--- src/rtl/stream_mux_n_if.sv ---
`default_nettype none
// +--------------------------------------------------------------------------+
// | stream_mux_n_if : handshake bundle between producers, mux and consumer    |
// | Rev 1.0                                                                   |
// +--------------------------------------------------------------------------+
interface stream_mux_n_if #(
  parameter int WIDTH    = 4,
  parameter int CHANNELS = 2
);
  localparam int SEL_W = $clog2(CHANNELS);

  logic [CHANNELS*WIDTH-1:0] in_data;
  logic [CHANNELS-1:0]       in_valid;
  logic [CHANNELS-1:0]       in_ready;
  logic [SEL_W-1:0]          sel;
  logic                      mode;
  logic [WIDTH-1:0]          out_data;
  logic [SEL_W-1:0]          out_chan;
  logic                      out_valid;
  logic                      out_ready;

  modport master (
    output in_data, in_valid, sel, mode, out_ready,
    input  in_ready, out_data, out_chan, out_valid
  );

  modport slave (
    input  in_data, in_valid, sel, mode, out_ready,
    output in_ready, out_data, out_chan, out_valid
  );
endinterface
`default_nettype wire

--- src/rtl/stream_mux_n.sv ---
`default_nettype none
// +--------------------------------------------------------------------------+
// | stream_mux_n : N-channel valid/ready mux with one-entry registered output |
// | Round-robin select compiled in with STREAM_MUX_RR_EN.  Rev 1.0            |
// +--------------------------------------------------------------------------+
module stream_mux_n #(
  parameter int WIDTH    = 4,
  parameter int CHANNELS = 2
) (
  input  wire logic      clk,
  input  wire logic      rst_n,
  stream_mux_n_if.slave  mux_io
);
  localparam int SEL_W = $clog2(CHANNELS);

  typedef enum logic [0:0] {
    ST_EMPTY = 1'b0,
    ST_FULL  = 1'b1
  } state_t;

  state_t            state_q;
  logic [WIDTH-1:0]  data_q;
  logic [SEL_W-1:0]  chan_q;
  logic [SEL_W-1:0]  ptr_q;

  logic              load_en;
  logic              rr_mode;
  logic              exp_vld;
  logic [SEL_W-1:0]  exp_idx;
  logic              rr_vld;
  logic [SEL_W-1:0]  rr_idx;
  logic [SEL_W-1:0]  rr_pos;
  logic              gnt_vld;
  logic [SEL_W-1:0]  gnt_idx;
  logic [WIDTH-1:0]  gnt_data;
  logic              xfer;
  logic [CHANNELS-1:0] ready;

  assign load_en = (state_q == ST_EMPTY) | mux_io.out_ready;

`ifdef STREAM_MUX_RR_EN
  assign rr_mode = mux_io.mode;
`else
  // Without the arbiter the mode input is accepted but never selects it.
  assign rr_mode = mux_io.mode & 1'b0;
`endif

  // Out-of-range select values never match a channel, so they never grant.
  always_comb begin
    exp_vld = 1'b0;
    exp_idx = '0;
    for (int i = 0; i < CHANNELS; i++) begin
      if ((mux_io.sel == SEL_W'(i)) && mux_io.in_valid[i]) begin
        exp_vld = 1'b1;
        exp_idx = SEL_W'(i);
      end
    end
  end

  // Scan from ptr+CHANNELS down to ptr+1 so the nearest valid channel wins.
  always_comb begin
    rr_vld = 1'b0;
    rr_idx = '0;
    rr_pos = '0;
    for (int k = CHANNELS; k >= 1; k--) begin
      rr_pos = SEL_W'((int'(ptr_q) + k) % CHANNELS);
      if (mux_io.in_valid[rr_pos]) begin
        rr_vld = 1'b1;
        rr_idx = rr_pos;
      end
    end
  end

  assign gnt_vld = rr_mode ? rr_vld : exp_vld;
  assign gnt_idx = rr_mode ? rr_idx : exp_idx;
  assign xfer    = rst_n & load_en & gnt_vld;

  always_comb begin
    gnt_data = '0;
    ready    = '0;
    for (int i = 0; i < CHANNELS; i++) begin
      if (gnt_idx == SEL_W'(i)) begin
        gnt_data = mux_io.in_data[i*WIDTH +: WIDTH];
        ready[i] = xfer;
      end
    end
  end

  always_ff @(posedge clk) begin
    if (!rst_n) begin
      state_q <= ST_EMPTY;
      data_q  <= '0;
      chan_q  <= '0;
      ptr_q   <= SEL_W'(CHANNELS - 1);
    end else if (xfer) begin
      state_q <= ST_FULL;
      data_q  <= gnt_data;
      chan_q  <= gnt_idx;
      ptr_q   <= gnt_idx;
    end else if (mux_io.out_ready) begin
      state_q <= ST_EMPTY;
    end
  end

  assign mux_io.in_ready  = ready;
  assign mux_io.out_data  = data_q;
  assign mux_io.out_chan  = chan_q;
  assign mux_io.out_valid = (state_q == ST_FULL);

endmodule
`default_nettype wire
--- src/flat_wrapper.sv ---
// flat-port wrapper written by rule: the top's interface ports become plain ports
module stream_mux_n_flat 
#(
  parameter int WIDTH    = 4,
  parameter int CHANNELS = 2
)
  (clk, rst_n, mux_io_in_data, mux_io_in_valid, mux_io_sel, mux_io_mode, mux_io_out_ready, mux_io_in_ready, mux_io_out_data, mux_io_out_chan, mux_io_out_valid);
  stream_mux_n_if #(.WIDTH(WIDTH), .CHANNELS(CHANNELS)) mux_io_i ();
  input  wire logic clk;
  input  wire logic rst_n;
  input wire logic [$bits(mux_io_i.in_data)-1:0] mux_io_in_data;
  input wire logic [$bits(mux_io_i.in_valid)-1:0] mux_io_in_valid;
  input wire logic [$bits(mux_io_i.sel)-1:0] mux_io_sel;
  input wire logic [$bits(mux_io_i.mode)-1:0] mux_io_mode;
  input wire logic [$bits(mux_io_i.out_ready)-1:0] mux_io_out_ready;
  output wire logic [$bits(mux_io_i.in_ready)-1:0] mux_io_in_ready;
  output wire logic [$bits(mux_io_i.out_data)-1:0] mux_io_out_data;
  output wire logic [$bits(mux_io_i.out_chan)-1:0] mux_io_out_chan;
  output wire logic [$bits(mux_io_i.out_valid)-1:0] mux_io_out_valid;
  assign mux_io_i.in_data = mux_io_in_data;
  assign mux_io_i.in_valid = mux_io_in_valid;
  assign mux_io_i.sel = mux_io_sel;
  assign mux_io_i.mode = mux_io_mode;
  assign mux_io_i.out_ready = mux_io_out_ready;
  assign mux_io_in_ready = mux_io_i.in_ready;
  assign mux_io_out_data = mux_io_i.out_data;
  assign mux_io_out_chan = mux_io_i.out_chan;
  assign mux_io_out_valid = mux_io_i.out_valid;
  stream_mux_n #(.WIDTH(WIDTH), .CHANNELS(CHANNELS)) u_core (.clk(clk), .rst_n(rst_n), .mux_io(mux_io_i));
endmodule
--- config.mk ---
export PLATFORM = asap7
export DESIGN_NAME = stream_mux_n_flat
export DESIGN_NICKNAME = d
export VERILOG_FILES = /design/src/rtl/stream_mux_n_if.sv /design/src/rtl/stream_mux_n.sv /design/src/flat_wrapper.sv
export SDC_FILE = /design/constraint.sdc
export NUM_CORES = 1
export LEC_CHECK = 0
export BUFFER_PORTS_ARGS = -buffer_cell BUFx2_ASAP7_75t_R
export CAP_MARGIN = 20
export CORE_AREA = 1 1 5.1 5.3
export CORNER = BC
export DETAILED_ROUTE_END_ITERATION = 7
export DIE_AREA = 0 0 6.1 6.3
export PLACE_DENSITY_LB_ADDON = 0.1
export SETUP_SLACK_MARGIN = 50.0
export SYNTH_ARGS = -nofsm -noshare
export SYNTH_HDL_FRONTEND = slang
export SYNTH_SLANG_ARGS = --single-unit
export TNS_END_PERCENT = 1
--- constraint.sdc ---
# times in ps, capacitances in fF
create_clock -name clk -period 130 [get_ports clk]
set_input_delay 26 -clock clk [delete_from_list [all_inputs] [get_ports clk]]
set_output_delay 26 -clock clk [all_outputs]
set_load 2 [all_outputs]
# Yosys cells after proc, flatten, opt, wreduce, memory -nomap -nowiden

Cells that the tools add are included.

Register bits: 6
Memories: 0
Bits of input ports: 15
Bits in read-only memories: 0
Memory bits (writable): 0
Logic and storage cells: 19
Bits in latches: 0
Output and inout port bits: 8

Equality and inequality tests: 0
Divide/modulo/power cells: 0
$mul: 0
$add $sub $neg: 0
Mux-type cells: 8
Reduce and logical (&&, ||, !) cells: 3
Shift operators: 0
Bitwise operators: 5
$lt $le $gt $ge: 0

Operators by type and width:

| kind              | number |
|---|---|
| $mux 1            | 7 |
| $mux 4            | 1 |
| $and 1x1->1       | 2 |
| $logic_and 1x1->1 | 2 |
| $not 1->1         | 2 |
| $reduce_bool 2->1 | 1 |
| $or 1x1->1        | 1 |

# Logic depth before layout (Yosys ltp)

Word-level depth: 6
Gate-level depth with buffers: 5
Depth with buffers taken out: 4

# Worst setup path after synthesis

No wires, ideal clock.

Kind: input -> register
Start point: input port mux_io_sel
End point: register u_core.data_q[0], in the netlist u_core.mux_io.out_data[0]
Setup slack: 10.0 ps
Data required time: 114.8 ps
Arrival time: 104.8 ps
Stages on the path: 5
Cells stage by stage: BUFx6f > NAND2x2 > OAI21x1 > NAND2x1 > OA211x2

Cells in the longest elaborated chain, start to end: 5
Elaborated cells between the ends (all ways): 8
Classes of those cells: mux: 4; bitwise: 2; reduce/logical: 2

RTL lines:

| what                 | RTL line           | source |
|---|---|---|
| from (decl)          | flat_wrapper.sv:13 | `input wire logic [$bits(mux_io_i.sel)-1:0] mux_io_sel;` |
| $not 1->1            | stream_mux_n.sv:53 | `if ((mux_io.sel == SEL_W'(i)) && mux_io.in_valid[i]) begin` |
| $logic_and 1x1->1    | stream_mux_n.sv:53 |  |
| $mux 1 (2 in a row)  | stream_mux_n.sv:53 |  |
| $and 1x1->1          | stream_mux_n.sv:76 | `assign xfer = rst_n & load_en & gnt_vld;` |
| to (signal assigned) | stream_mux_n.sv:97 | `data_q <= gnt_data;` |
| to (decl)            | stream_mux_n.sv:22 | `logic [WIDTH-1:0] data_q;` |

Several ways; a longest one is shown, not always the timed one.
A chain may end at the register's enable or synchronous reset.

# Final worst setup path

Start point: register u_core.state_q, in the netlist u_core.mux_io.out_valid
End point: output port mux_io_in_ready[1]

Cells in the longest elaborated chain, start to end: 5

RTL lines:

| what                     | RTL line            | source |
|---|---|---|
| from (decl)              | stream_mux_n.sv:21  | `state_t state_q;` |
| from (signal assigned)   | stream_mux_n.sv:91  | `state_q <= ST_EMPTY;` |
| from (signal assigned)   | stream_mux_n.sv:96  | `state_q <= ST_FULL;` |
| from (signal assigned)   | stream_mux_n.sv:101 | `state_q <= ST_EMPTY;` |
| $not 1->1                | stream_mux_n.sv:39  | `assign load_en = (state_q == ST_EMPTY) \| mux_io.out_ready;` |
| $or 1x1->1               | stream_mux_n.sv:39  |  |
| $and 1x1->1 (2 in a row) | stream_mux_n.sv:76  |  |
| $mux 1                   | stream_mux_n.sv:82  | `if (gnt_idx == SEL_W'(i)) begin` |
| to (decl)                | flat_wrapper.sv:16  | `output wire logic [$bits(mux_io_i.in_ready)-1:0] mux_io_in_ready;` |

No other way between the ends.

==> results_dict.tcl <==
set metrics [dict create \
    clock_sink_count 6 \
    ant_nets 0 \
    seq_area_sq_um 1.75 \
    slew_viol_final 0 \
    synthDistinctLibCells 12 \
    io_pins 23 \
    max_freq_mhz 6890 \
    timing.final.hold_violations 0 \
    power_density_nw_per_um2 23900 \
    yosysTopAreaCellShare 0.355 \
    ys_seq_area_frac 0.355 \
    avgSynthCellArea_sq_um 0.117 \
    status "finished, violations left" \
    crit_path_end_kind "output pin" \
    worst_slack_ps -15.2 \
    overflow 0 \
    firstDrtPassIters 1 \
    grt_max_degree 8 \
    final_cell_mix "BUFx2 (16), BUFx3 (15), AO21x1 (8)" \
    drv_cap 0 \
    drtIter0Drc 0 \
    hold_ws_ps 25.6 \
    nNetsFinal 90 \
    synth_top_cell_by_area "DFFHQNx1" \
    violations "negative setup slack" \
    post-route-util 0.513 \
    slew_headroom 0.867 \
    clk_latency_ps 26 \
    finClkSkew_ps 0.791 \
    htree_levels 1 \
    cts_tree "done" \
    synth_area_leaders "DFFHQNx1 (36%), AO21x1 (14%), OA211x2 (12%)" \
    drc_errors 0 \
    grt.m3_usage 0.0651 \
    groute.usage.overall 0.0417 \
    fp.dieW_microns 6.10 \
    syn_nets 57 \
    setup_viol 5 \
    clock_path_buffers 2 \
    cp_slowest_stage_delay_ps 39 \
    p_int_uw 146 \
    worstPathCellList "OA21x2, AND3x1, BUFx3" \
    crit_slowest_cell "DFFHQNx1" \
    initial_core_util 0.300 \
    avgRoutedWirePerCell_microns 1.10 \
    pwr-share-clk 0.277 \
    die_h_microns 6.30 \
    p_sw_uw 55.5 \
    peakVddDrop_mv 5.92 \
    worstSetupStartpointType "register" \
    die-area_sq_um 38.4 \
    syn-cell-area_sq_um 4.93 \
    antenna_cells 0 \
    postSynthCellCount 42 \
    numCtsBuffers 3 \
    gr-usage-m2 0.0817 \
    grt.busiest_layer "M2" \
    gp_congestion 0.492 \
    fin_crit_ps 145 \
    dp.cells 98 \
    swShare 0.276 \
    seqPwrFrac 0.389 \
    hold_buffers 0 \
    finalNonFillerCells 103 \
    vias_per_cell 4.69 \
    leakagePower_nw 4.99 \
    multi_input_area_sq_um 2.80 \
    rows 15 \
    rsz0062_at_grt "yes" \
    cts_root_buffer "BUFx2" \
    globalRoutem4Util 0.0275 \
    dp_hpwl_microns 95.3 \
    wl_microns 113 \
    fill_cells 111 \
    worstMarginPinSlew_ps 42.4 \
    grt_pass1_vias 507 \
    synth_seq_cells 6 \
    vias 483 \
    timing.final.crit_share 1.12 \
    critical_path_class "register to output pin" \
    syn_to_final_growth_pct 70.7 \
    drive_gt1_frac 0.603 \
    ys.warnings.count 1 \
    final_common_cell "BUFx2" \
    clk_pin_slew_worst_paths_ps 9 \
    hp-class "input port to register" \
    io_buffers 21 \
    crit_arrival_ps 119 \
    core_area_sq_um 16.4 \
    p_comb_frac 0.334 \
    grt_first_pass_wirelength_microns 196 \
    path_max_fanout 3 \
    crit_required_ps 104 \
]
==> per-stage QoR <==
step,setup TNS (ps),worst slack [ps],power (mW),instance area (sq um)
global placement,0,1.98,0.140,7.71
finish,-30.8,-15.2,0.201,8.41
floorplan,0,9.99,0.115,4.93
global route,-46.9,-19.1,0.208,8.41
detailed placement,0,2.43,0.140,7.71
CTS,-28.8,-14.6,0.200,8.27
==> Yosys cell counts <==
library cell	instances
NOR2x1	1
OA211x2	5
AND3x1	6
NAND2x1	1
INVx1	8
OAI21x1	1
AO22x1	1
AO21x1	8
OA21x2	3
BUFx6f	1
DFFHQNx1	6
NAND2x2	1
==> state kept, by name, summed over array words and instances, names as in the netlist <==
name / count
u_core.mux_io.out_data: 4
u_core.mux_io.out_valid: 1
u_core.mux_io.out_chan: 1
==> per-layer routing <==
| layer | wire, microns | share of wire | vias to the layer above |
|---|---|---|---|
| M7 | 0 | 0 | - |
| M1 | - | - | 209 |
| M5 | 8 | 0.071 | 0 |
| M4 | 13 | 0.12 | 14 |
| M6 | 0 | 0 | 0 |
| M3 | 50 | 0.44 | 32 |
| M2 | 40 | 0.35 | 228 |
==> worst paths after layout <==
check                           cells after the start                   endpoint  slack (ps)                     from
worst max-delay path                                3         mux_io_in_ready[1]         -15  u_core.mux_io.out_valid
worst min-delay path                                3    u_core.mux_io.out_valid          26         mux_io_out_ready
worst max register to register                      5  u_core.mux_io.out_data[2]        -0.5  u_core.mux_io.out_valid
worst min register to register                      3     u_core.mux_io.out_chan          59   u_core.mux_io.out_chan
==> cell families (layout without fill, tap and decap cells) <==
group                  Yosys count  count (layout)  share of synthesized area
AOI/OAI and AO/OA               18              18                      0.373
and+or+nand+nor                  9               9                      0.172
buffers and inverters            9              40                      0.101
DFF                              6               6                      0.355
==> area by class of cell <==
| type | count | area share |
|---|---|---|
| Clock buffer | 3 | 0.0260 |
| Inverter | 8 | 0.0433 |
| Multi-Input combinational cell | 27 | 0.333 |
| Sequential cell | 6 | 0.208 |
| Tap cell | 30 | 0.104 |
| Timing Repair Buffer | 29 | 0.286 |
==> what timing repair did <==
action,4_1_cts,5_1_grt
resized for setup,11,2
setup endpoints to repair,14,14
setup buffers,1,1
pin swaps,3,2
==> power by group through the flow <==
stage	clock network, mW	logic (mW)	registers, mW
6_report	0.0558	0.0672	0.0784
5_1_grt	0.0593	0.0702	0.0785
2_1_floorplan	0	0.0344	0.0803
4_1_cts	0.0563	0.0653	0.0784
3_5_place_dp	0	0.0594	0.0801
3_3_place_gp	0	0.0596	0.0801
==> critical path: cells and delay by family (launching register included) <==
family,cells,cell delay [ps]
and+or+nand+nor,1,18
buffers and inverters,1,14
AOI/OAI and AO/OA,1,21
DFF,1,39
No activity file was read; power rests on OpenSTA's default activity.
